`src/rtl/ps2_key_decoder.sv`:
```
// PS/2 keyboard front end for the game logic block.
// Synchronises the raw PS/2 lines, deframes 11-bit frames, and turns make/break
// scan codes into held-key levels for the left (W/S) and right (Up/Down arrow) pads.
// Optional build macro: PS2_PARITY_CHECK_EN enables the odd-parity check in the stop state.
module ps2_key_decoder #(
  parameter int unsigned TIMEOUT_CYCLES  = 50000,
  parameter logic [7:0]  LEFT_UP_CODE    = 8'h1D,
  parameter logic [7:0]  LEFT_DOWN_CODE  = 8'h1B,
  parameter logic [7:0]  RIGHT_UP_CODE   = 8'h75,
  parameter logic [7:0]  RIGHT_DOWN_CODE = 8'h72
) (
  input  logic       clk,
  input  logic       rst,
  input  logic       ps2_clk,
  input  logic       ps2_data,
  output logic [1:0] keys_left,
  output logic [1:0] keys_right,
  output logic [7:0] scan_code,
  output logic       scan_valid,
  output logic       frame_err
);

  localparam int unsigned CntW = (TIMEOUT_CYCLES > 2) ? $clog2(TIMEOUT_CYCLES) : 1;
  localparam logic [CntW-1:0] CntLast = CntW'(TIMEOUT_CYCLES - 1);

  typedef enum logic [1:0] {StIdle, StData, StParity, StStop} state_e;

  // Synchroniser and edge-detect flops (preset high: idle PS/2 bus level)
  logic ps2_clk_meta_q, ps2_clk_sync_q, ps2_clk_prev_q;
  logic ps2_data_meta_q, ps2_data_sync_q;
  logic fall;

  // Frame receiver state
  state_e          state_q, state_d;
  logic [2:0]      bit_cnt_q, bit_cnt_d;
  logic [7:0]      shreg_q, shreg_d;
  logic            parity_q, parity_d;
  logic [CntW-1:0] cnt_q, cnt_d;
  logic [7:0]      scan_code_q, scan_code_d;
  logic            scan_valid_q, scan_valid_d;
  logic            frame_err_q, frame_err_d;
  logic            parity_good;
  logic            parity_ok;

  // Decoder state
  logic       ext_q, ext_d;
  logic       brk_q, brk_d;
  logic [1:0] keys_left_q, keys_left_d;
  logic [1:0] keys_right_q, keys_right_d;

  assign fall        = ps2_clk_prev_q & ~ps2_clk_sync_q;
  // Odd parity over data plus parity bit
  assign parity_good = ^{shreg_q, parity_q};

`ifdef PS2_PARITY_CHECK_EN
  assign parity_ok = parity_good;
`else
  // Parity bit is latched but not enforced in this build
  logic unused_parity_good;
  assign unused_parity_good = parity_good;
  assign parity_ok = 1'b1;
`endif

  // Two-flop synchronisers plus a delayed copy of the clock for fall detection
  always_ff @(posedge clk or negedge rst) begin
    if (!rst) begin
      ps2_clk_meta_q  <= 1'b1;
      ps2_clk_sync_q  <= 1'b1;
      ps2_clk_prev_q  <= 1'b1;
      ps2_data_meta_q <= 1'b1;
      ps2_data_sync_q <= 1'b1;
    end else begin
      ps2_clk_meta_q  <= ps2_clk;
      ps2_clk_sync_q  <= ps2_clk_meta_q;
      ps2_clk_prev_q  <= ps2_clk_sync_q;
      ps2_data_meta_q <= ps2_data;
      ps2_data_sync_q <= ps2_data_meta_q;
    end
  end

  // Frame FSM and timeout counter: next-state and registered output pulses
  always_comb begin
    state_d      = state_q;
    bit_cnt_d    = bit_cnt_q;
    shreg_d      = shreg_q;
    parity_d     = parity_q;
    scan_code_d  = scan_code_q;
    scan_valid_d = 1'b0;
    frame_err_d  = 1'b0;

    if (fall || (state_q == StIdle)) begin
      cnt_d = '0;
    end else begin
      cnt_d = cnt_q + 1'b1;
    end

    if ((state_q != StIdle) && !fall && (cnt_q == CntLast)) begin
      // Stalled partial frame: abandon it
      state_d     = StIdle;
      bit_cnt_d   = '0;
      cnt_d       = '0;
      frame_err_d = 1'b1;
    end else if (fall) begin
      unique case (state_q)
        StIdle: begin
          if (!ps2_data_sync_q) begin
            state_d   = StData;
            bit_cnt_d = '0;
          end
        end
        StData: begin
          shreg_d = {ps2_data_sync_q, shreg_q[7:1]};
          if (bit_cnt_q == 3'd7) begin
            state_d = StParity;
          end else begin
            bit_cnt_d = bit_cnt_q + 1'b1;
          end
        end
        StParity: begin
          parity_d = ps2_data_sync_q;
          state_d  = StStop;
        end
        StStop: begin
          if (ps2_data_sync_q && parity_ok) begin
            scan_code_d  = shreg_q;
            scan_valid_d = 1'b1;
          end else begin
            frame_err_d = 1'b1;
          end
          state_d   = StIdle;
          bit_cnt_d = '0;
        end
        default: state_d = StIdle;
      endcase
    end
  end

  // Frame FSM state register
  always_ff @(posedge clk or negedge rst) begin
    if (!rst) begin
      state_q      <= StIdle;
      bit_cnt_q    <= '0;
      shreg_q      <= '0;
      parity_q     <= 1'b0;
      cnt_q        <= '0;
      scan_code_q  <= '0;
      scan_valid_q <= 1'b0;
      frame_err_q  <= 1'b0;
    end else begin
      state_q      <= state_d;
      bit_cnt_q    <= bit_cnt_d;
      shreg_q      <= shreg_d;
      parity_q     <= parity_d;
      cnt_q        <= cnt_d;
      scan_code_q  <= scan_code_d;
      scan_valid_q <= scan_valid_d;
      frame_err_q  <= frame_err_d;
    end
  end

  // Scan-code decoder: prefix flags and per-key held levels
  always_comb begin
    ext_d        = ext_q;
    brk_d        = brk_q;
    keys_left_d  = keys_left_q;
    keys_right_d = keys_right_q;
    if (scan_valid_q) begin
      if (scan_code_q == 8'hE0) begin
        ext_d = 1'b1;
      end else if (scan_code_q == 8'hF0) begin
        brk_d = 1'b1;
      end else begin
        if (!ext_q && (scan_code_q == LEFT_UP_CODE))    keys_left_d[1]  = ~brk_q;
        if (!ext_q && (scan_code_q == LEFT_DOWN_CODE))  keys_left_d[0]  = ~brk_q;
        if (ext_q  && (scan_code_q == RIGHT_UP_CODE))   keys_right_d[1] = ~brk_q;
        if (ext_q  && (scan_code_q == RIGHT_DOWN_CODE)) keys_right_d[0] = ~brk_q;
        // Any non-prefix byte terminates the prefix sequence
        ext_d = 1'b0;
        brk_d = 1'b0;
      end
    end
  end

  // Decoder state register
  always_ff @(posedge clk or negedge rst) begin
    if (!rst) begin
      ext_q        <= 1'b0;
      brk_q        <= 1'b0;
      keys_left_q  <= 2'b00;
      keys_right_q <= 2'b00;
    end else begin
      ext_q        <= ext_d;
      brk_q        <= brk_d;
      keys_left_q  <= keys_left_d;
      keys_right_q <= keys_right_d;
    end
  end

  assign keys_left  = keys_left_q;
  assign keys_right = keys_right_q;
  assign scan_code  = scan_code_q;
  assign scan_valid = scan_valid_q;
  assign frame_err  = frame_err_q;

endmodule

```
`config.mk`:
```
export PLATFORM = ihp-sg13g2
export DESIGN_NAME = ps2_key_decoder
export DESIGN_NICKNAME = d
export VERILOG_FILES = /design/src/rtl/ps2_key_decoder.sv
export SDC_FILE = /design/constraint.sdc
export NUM_CORES = 1
export LEC_CHECK = 0
export ABC_AREA = 1
export BUFFER_PORTS_ARGS = -buffer_cell sg13g2_buf_4
export CAP_MARGIN = 0
export CORE_MARGIN = 18
export CORE_UTILIZATION = 50
export CTS_CLUSTER_SIZE = 5
export DETAILED_ROUTE_END_ITERATION = 12
export PLACE_DENSITY = 0.86
export SLEW_MARGIN = 20
export SYNTH_ARGS = -nofsm -noshare
export SYNTH_HDL_FRONTEND = slang
export SYNTH_SLANG_ARGS = --single-unit
```
`constraint.sdc`:
```
create_clock -name clk -period 1.4 [get_ports clk]
set_clock_uncertainty 0.05 [all_clocks]
set_input_delay 0.42 -clock clk [delete_from_list [all_inputs] [get_ports clk]]
set_output_delay 0.42 -clock clk [all_outputs]
set_load 0.03 [all_outputs]
```
==> impl_metrics.toml, run 1 <==
[grt]
grt_pass1_wl_mm = 9.43
grt-ovfl-total = 0
grt_pass1_vias = 1603
track_usage_pct = 5.42
grt_max_degree = 9
antenna_found_initial = 0

[sta]
hold_ws_ns = 0.146
period_share_pct = 96.0
drv_slew = 0
rsz0062_at_grt = "true"
layout_min_cycle_time_ns = 1.34
max_freq_mhz = 744
slew_headroom_pct = 90.7
worst_pin_slew_ns = 0.233
worst_slack_ns = 0.0565
setup-violations-final = 0
hold_violations = 0
drv_fanout = 0

[floorplanning]
row_count = 23
boundaryPins = 18
die_y_um = 124
initial_core_util_pct = 51.1
die_w_um = 124
die_area_sq_mm = 0.0155
n_tap_cell = 0
coreArea_sq_mm = 0.00764

[worst_setup_path]
slowest_delay_ns = 0.19
cp_max_fo = 2
crit_required_ns = 1.45
start_kind = "register"
arrival_ns = 1.39
crit_type = "register to register"
cp_cell_sequence = "inv_1 -> nor3_2 -> nand4_1 -> nor3_2 -> nand4_1 -> buf_1 -> buf_1 -> nor2_2 -> nor2_1 -> nor3_1"
slowest_stage = "dfrbpq_1"
critPathCaptureType = "register"

[clock_network]
tritoncts = "done"
cts_buffer_depth = 2
cts_root_buf = "buf_4"
h-tree-depth = 3
clk_latency_ns = 0.23
cts.sinks = 50
path_clk_slew_ns = 0.05
cts_hold_buffers = 0
cts_made_buffers = 9

[logic_synthesis]
syn_area_per_cell_sq_um = 16.9
synth.cell_area_sq_mm = 0.00390
ys_types = 21
yosysSeqAreaShare_pct = 62.8
yosys_warnings = 1
synthCells = 231
synthesis.nets = 235
ys_seq_elements = 50

[power]
ir_drop_mv = 11.1
p_per_area_mw_per_mm2 = 775
power_leakage_nw = 220
finalPower_mw = 3.47

[route]
drcViolationCount = 0
dr.pass1.iters = 4
drtIter0Drc = 58
ant_nets = 0
num_vias = 1628
detail_route.wl_per_cell_um = 20.7
routed_wl_mm = 5.84
vias_per_cell = 5.77

[placed_design]
dp_cells = 264
place_congestion = 0.454
post-dp-hpwl_mm = 4.33
port-buffer-count = 17
place_ws_ns = 0.0790

[cells_and_area]
antenna_cells = 0
drive_gt1_share_pct = 14.5
regArea_sq_mm = 0.00246
final_cells = 282
mostFrequentLayoutCells = "dfrbpq_1, inv_1, nand2_1"
post-route-util_pct = 58.7
fill_cells = 403
synthToLayoutAreaGrowth_pct = 14.8
multi_input_area_sq_mm = 0.00126
final_nets = 282
layout_commonest_cell = "dfrbpq_1"

[worst_hold_path]
min_path_type = "register to register"

[status]
outcome = "completed"

[job]
cap_viol_max_count = 0
-- cell type report --
| cell class | instances | share of cell area (%) |
|---|---|---|
| flip-flops and latches | 50 | 54.8 |
| clock inverters | 6 | 0.729 |
| inverters | 34 | 4.21 |
| clock buffers | 9 | 2.92 |
| repair buffers | 39 | 9.28 |
| multi-input cells | 144 | 28.0 |
-- synth_stat cells --
cell       n  area, sq um
nand2_2    1         10.9
inv_1     34          185
nor3_1    15          136
nor3_2     3         49.0
o21ai_1   20          181
nand3_1    4         36.3
nor2b_1    1         9.07
and2_1     3         27.2
and3_1     1         12.7
a22oi_1    1         10.8
nand3b_1   1         12.7
a21oi_1   13          118
nor2_1    31          225
nand2_1   35          254
mux2_1     1         18.1
nor4_1     1         10.9
buf_1      3         21.8
nand2b_1   6         54.4
nand4_1    6         65.3
dfrbpq_1  50         2450
xnor2_1    1         14.5
-- worst max-delay path: cells and delay by family, from the launching register on --
kind	cells	cell delay (ns)
simple gates	7	0.73
buf+inv	3	0.24
flops	1	0.19
-- final timing paths --
| path | startpoint | to | slack [ns] | cells past startpoint |
|---|---|---|---|---|
| worst max-delay path | cnt_q[2] | cnt_q[13] | 0.06 | 10 |
| worst min-delay path | ps2_clk_meta_q | ps2_clk_sync_q | 0.15 | 0 |
| worst max register to register | cnt_q[2] | cnt_q[13] | 0.06 | 10 |
| worst min register to register | ps2_clk_meta_q | ps2_clk_sync_q | 0.15 | 0 |
| max in group asynchronous | rst | cnt_q[1] | 0.64 | 3 |
| min in group asynchronous | rst | shreg_q[5] | 0.35 | 1 |
-- power by group --
group	internal, mW	total, mW	switching, mW
Sequential	2.28	2.40	0.112
Clock	0.250	0.552	0.302
Combinational	0.200	0.525	0.325
Total	2.73	3.47	0.739
-- through the flow --
stage	area [sq um]	TNS, ns
after CTS	4440	0
final	4480	0
after global routing	4480	-0.184
after global placement	4270	0
after floorplan	3900	0
after detailed placement	4270	0
-- routing by layer --
metal   up-vias  track usage (%)  wire length [um]
Metal3       22             7.82              2330
Metal2      716             14.8              3410
Metal1      890                -                 -
Metal4        0                0               104
Metal5        -                0                 0
-- registers in the layout, summed over array words and instances (netlist names), 2 cells and up --
signal      count
state_q         2
keys_right      2
scan_code       8
shreg_q         8
keys_left       2
bit_cnt_q       3
cnt_q          16
-- kinds of logic (layout without fill, tap and decap cells) --
logic type / count (synthesis) / after routing / synth area share (%)
XOR/XNOR: 1 / 1 / 0.372
AND/OR/NAND/NOR: 108 / 108 / 23.2
buffers and inverters: 37 / 88 / 5.30
multiplexers: 1 / 1 / 0.465
AO/OA/AOI/OAI: 34 / 34 / 7.95
flip-flops: 50 / 50 / 62.8
-- repair_timing --
item | 4_1_cts | 5_1_grt
gates resized for setup | 0 | 9
setup buffers | 0 | 3
endpoints found under the setup margin | 0 | 6
Note: power is estimated with default switching activity, not from simulation.
==> run 2, diff against run 1 <==
==> constraint.sdc (replaced) <==
create_clock -name clk -period 1.4 [get_ports clk]
set_clock_uncertainty 0.05 [all_clocks]
set_input_delay 0.14 -clock clk [delete_from_list [all_inputs] [get_ports clk]]
set_output_delay 0.14 -clock clk [all_outputs]
set_load 0.03 [all_outputs]
==> run 2 against run 1 <==
  * Critical path depth stayed put
  * Cell count rose by 1.8%
  * Clock power grew 1%
  * Fmax decreased by 3.0%
  * Wire length shrank 2.4%
==> impl_metrics.toml, run 2 (same netlist as run 1, synthesis figures left out) <==
[floorplanning]
row_count = 23
initial_core_util_pct = 51.1
die_y_um = 124
n_tap_cell = 0
die_w_um = 124
die_area_sq_mm = 0.0155
coreArea_sq_mm = 0.00764
boundaryPins = 18

[clock_network]
cts_made_buffers = 9
cts_buffer_depth = 2
tritoncts = "done"
clk_latency_ns = 0.24
path_clk_slew_ns = 0.05
h-tree-depth = 3
cts_root_buf = "buf_4"
cts.sinks = 50

[sta]
rsz0062_at_grt = "true"
hold_violations = 0
drv_slew = 0
worst_pin_slew_ns = 0.255
worst_slack_ns = 0.0150
drv_fanout = 0
max_freq_mhz = 722
layout_min_cycle_time_ns = 1.38
slew_headroom_pct = 89.8
setup-violations-final = 0
period_share_pct = 98.9

[route]
drcViolationCount = 0
drtIter0Drc = 111
ant_nets = 0
routed_wl_mm = 5.70
detail_route.wl_per_cell_um = 19.9
dr.pass1.iters = 4
num_vias = 1670
vias_per_cell = 5.82

[worst_setup_path]
cp_max_fo = 3
critPathCaptureType = "register"
start_kind = "register"
slowest_stage = "dfrbpq_2"
crit_required_ns = 1.46
crit_type = "register to register"
slowest_delay_ns = 0.20
critPathBufInv = 1
arrival_ns = 1.45
cpLargestDelayFamily = "simple AND/OR/NAND/NOR gates"
cp_cell_sequence = "nand2_2 -> nor3_2 -> nand4_1 -> nor3_2 -> nand4_1 -> nor3_2 -> buf_2 -> nand2_2 -> nand2_2 -> a21oi_2"

[cells_and_area]
drive_gt1_share_pct = 17.1
layout_commonest_cell = "dfrbpq_1"
multi_input_area_sq_mm = 0.00128
largest_reg_flops = 16
synthToLayoutAreaGrowth_pct = 17.1
antenna_cells = 0
regMostFlops = "cnt_q"
mostFrequentLayoutCells = "dfrbpq_1, inv_1, nand2_1"
final_nets = 287
regArea_sq_mm = 0.00246
fill_cells = 388

[power]
p_per_area_mw_per_mm2 = 765
finalPower_mw = 3.50
ir_drop_mv = 5.24
power_leakage_nw = 218

[placed_design]
post-dp-hpwl_mm = 4.20
port-buffer-count = 17
place_congestion = 0.453
place_ws_ns = 0.0900

[grt]
grt_pass1_wl_mm = 9.41
antenna_found_initial = 0
grt-ovfl-total = 0
grt_max_degree = 9
grt_pass1_vias = 1628
track_usage_pct = 5.39

[status]
outcome = "completed"

[job]
cap_viol_max_count = 0

[worst_hold_path]
min_path_type = "primary input to asynchronous set/reset pin"
==> run 2: power breakdown <==
| group | switching [mW] | internal, mW | total [mW] |
|---|---|---|---|
| clock network | 0.308 | 0.250 | 0.558 |
| logic | 0.334 | 0.210 | 0.544 |
| registers | 0.110 | 2.29 | 2.40 |
==> run 2: what timing repair did <==
action	in CTS	in global routing
hold endpoints to repair	2	0
gates resized for setup	0	17
setup endpoints to repair	0	8
setup buffers	0	7
hold buffers	2	0
==> run 2: worst paths after layout <==
kind                           startpoint        endpoint  slack (ns)  cells past startpoint
max                              cnt_q[1]       cnt_q[15]        0.02                     10
min                                   rst      shreg_q[7]        0.07                      1
max reg2reg                      cnt_q[1]       cnt_q[15]        0.02                     10
min reg2reg                ps2_clk_meta_q  ps2_clk_sync_q        0.15                      0
max in group asynchronous             rst       cnt_q[15]        0.79                      3
min in group clk           ps2_clk_meta_q  ps2_clk_sync_q        0.15                      0
==> run 2: per-layer routing <==
| layer | track usage (%) | wire (um) | part of all wire, % | up-vias |
|---|---|---|---|---|
| Metal5 | 0 | 0 | 0 | - |
| Metal4 | 0 | 105 | 1.8 | 0 |
| Metal3 | 7.57 | 2280 | 40 | 31 |
| Metal2 | 15.0 | 3310 | 58 | 737 |
| Metal1 | - | - | - | 902 |
==> run 2: area by class of cell <==
| type | count | share of cell area [%] |
|---|---|---|
| clock buffer | 9 | 2.86 |
| inverter | 34 | 4.09 |
| timing repair buffer | 44 | 10.5 |
| multi-input combinational | 144 | 28.1 |
| clock inverter | 6 | 0.715 |
| sequential | 50 | 53.8 |
==> run 2: stage by stage <==
step	util, %	hold slack (ns)	instances	TNS, ns	cell area (sq um)
after floorplan	-	0.134	231	0	3900
after global placement	56.0	0.134	263	0	4270
after detailed placement	56.0	0.137	263	0	4270
after CTS	58.5	0.0616	280	0	4470
after global routing	59.8	0.0426	287	-0.350	4570
final	59.8	0.0672	287	0	4570
==> run 3, diff against run 2 <==
- RECOVER_POWER: not set -> 100
==> run 3 against run 2 <==
  * Count of clock-buffer cells in the layout is the same
  * Largest power group unchanged
  * Critical path depth is the same
  * Critical path type unchanged
  * Fmax grew 0.28%
==> impl_metrics.toml, run 3 (same netlist as run 1, synthesis figures left out) <==
[status]
outcome = "completed"

[cells_and_area]
largest_reg_flops = 16
antenna_cells = 0
layout_commonest_cell = "dfrbpq_1"
post-route-util_pct = 58.2
synthToLayoutAreaGrowth_pct = 13.9
drive_gt1_share_pct = 9.41
mostFrequentLayoutCells = "dfrbpq_1, inv_1, buf_1"
final_nets = 287
regMostFlops = "cnt_q"
final_cell_area_sq_mm = 0.00444

[power]
pwr-share-comb_pct = 14.5
internal_power_mw = 2.70
ir_drop_mv = 5.19
clkPwrFrac_pct = 16.2
p_per_area_mw_per_mm2 = 775
power_leakage_nw = 221
swShare_pct = 21.5
p_sw_mw = 0.742
power_frac_seq_pct = 69.4
finalPower_mw = 3.44

[grt]
antenna_found_initial = 0
grt_pass1_wl_mm = 9.41
grt-ovfl-total = 0
track_usage_pct = 5.39
grt_max_degree = 9
grt_pass1_vias = 1628

[floorplanning]
die_w_um = 124
boundaryPins = 18
n_tap_cell = 0
row_count = 23
die_area_sq_mm = 0.0155
initial_core_util_pct = 51.1
coreArea_sq_mm = 0.00764
die_y_um = 124

[sta]
hold_ws_ns = 0.148
slew_headroom_pct = 89.8
worst_pin_slew_ns = 0.256
max_freq_mhz = 724
drv_fanout = 0
setup-violations-final = 0
rsz0062_at_grt = "true"
period_share_pct = 98.7
layout_min_cycle_time_ns = 1.38
hold_violations = 0
drv_slew = 0

[clock_network]
cts.sinks = 50
h-tree-depth = 3
cts_made_buffers = 9
cts_buffer_depth = 2
cts_root_buf = "buf_4"
path_clk_slew_ns = 0.05
tritoncts = "done"
clk_latency_ns = 0.23

[route]
num_vias = 1653
dr.pass1.iters = 4
routed_wl_mm = 5.71
vias_per_cell = 5.76
detail_route.wl_per_cell_um = 19.9
drtIter0Drc = 83
drcViolationCount = 0
ant_nets = 0

[worst_setup_path]
crit_type = "register to register"
crit_required_ns = 1.46
cp_max_fo = 3
start_kind = "register"
arrival_ns = 1.44
critPathCaptureType = "register"

[placed_design]
post-dp-hpwl_mm = 4.20
port-buffer-count = 17
dpl_cell_area_sq_mm = 0.00427
place_congestion = 0.453

[job]
cap_viol_max_count = 0

[worst_hold_path]
min_path_type = "register to register"
[run 3: cell types whose count changed in the layout (fill, tap and decap cells not counted), moves of 2 or more]
cell	delta
buf_4	-18
nand2_2	-2
buf_1	+16
nand2_1	+2
dlygate4sd2_1	+2
[run 3: worst paths after layout]
path,depth (start not counted),startpoint,endpoint,slack [ns]
hold reg to reg,0,ps2_clk_meta_q,ps2_clk_sync_q,0.15
min in group asynchronous,1,rst,shreg_q[7],0.17
hold / removal,0,ps2_clk_meta_q,ps2_clk_sync_q,0.15
setup reg to reg,10,cnt_q[0],cnt_q[15],0.02
max in group asynchronous,3,rst,cnt_q[1],0.60
setup / recovery,10,cnt_q[0],cnt_q[15],0.02
[run 3: power by group through the flow]
| stage | Combinational, mW | Sequential (mW) | Clock (mW) |
|---|---|---|---|
| floorplan | 0.283 | 2.44 | 0 |
| global placement | 0.497 | 2.40 | 0 |
| detailed placement | 0.517 | 2.41 | 0 |
| CTS | 0.525 | 2.38 | 0.572 |
| global route | 0.561 | 2.41 | 0.627 |
| finish | 0.498 | 2.39 | 0.557 |
[run 3: routing by layer]
metal	global-route usage, %	vias to the layer above	share of wire [%]	routed length (um)
Metal5	0	-	0	0
Metal3	7.57	30	40	2260
Metal2	15.0	724	58	3330
Metal4	0	0	1.9	111
Metal1	-	899	-	-
[run 3: repair_timing]
action / 4_1_cts / 5_1_grt
hold buffers: 2 / 0
hold endpoints to repair: 2 / 0
resized for setup: 0 / 17
setup endpoints to repair: 0 / 8
setup buffers: 0 / 7
[run 3: cell type report]
cell class | count | area [sq um]
clock buffers | 9 | 131
clock inverters | 6 | 32.7
fillers | 399 | 3190
inverters | 34 | 185
multi-input cells | 144 | 1280
flip-flops and latches | 50 | 2450
repair buffers | 44 | 363
[run 3: stage by stage]
stage               TNS [ns]  instances  setup slack, ns
floorplan                  0        231           0.0552
CTS                        0        280           0.0503
detailed placement         0        263           0.0900
finish                     0        287           0.0189
global placement           0        263            0.162
global route          -0.735        287           -0.120
[run 3: critical path, stage by stage, from the launching register on]
cell and delay, ns:
dfrbpq_2 0.20, nand2_2 0.07, nor3_2 0.11, nand4_1 0.15
nor3_2 0.13, nand4_1 0.15, nor3_2 0.15, buf_2 0.11
nand2_2 0.05, nand2_2 0.04, a21oi_2 0.06
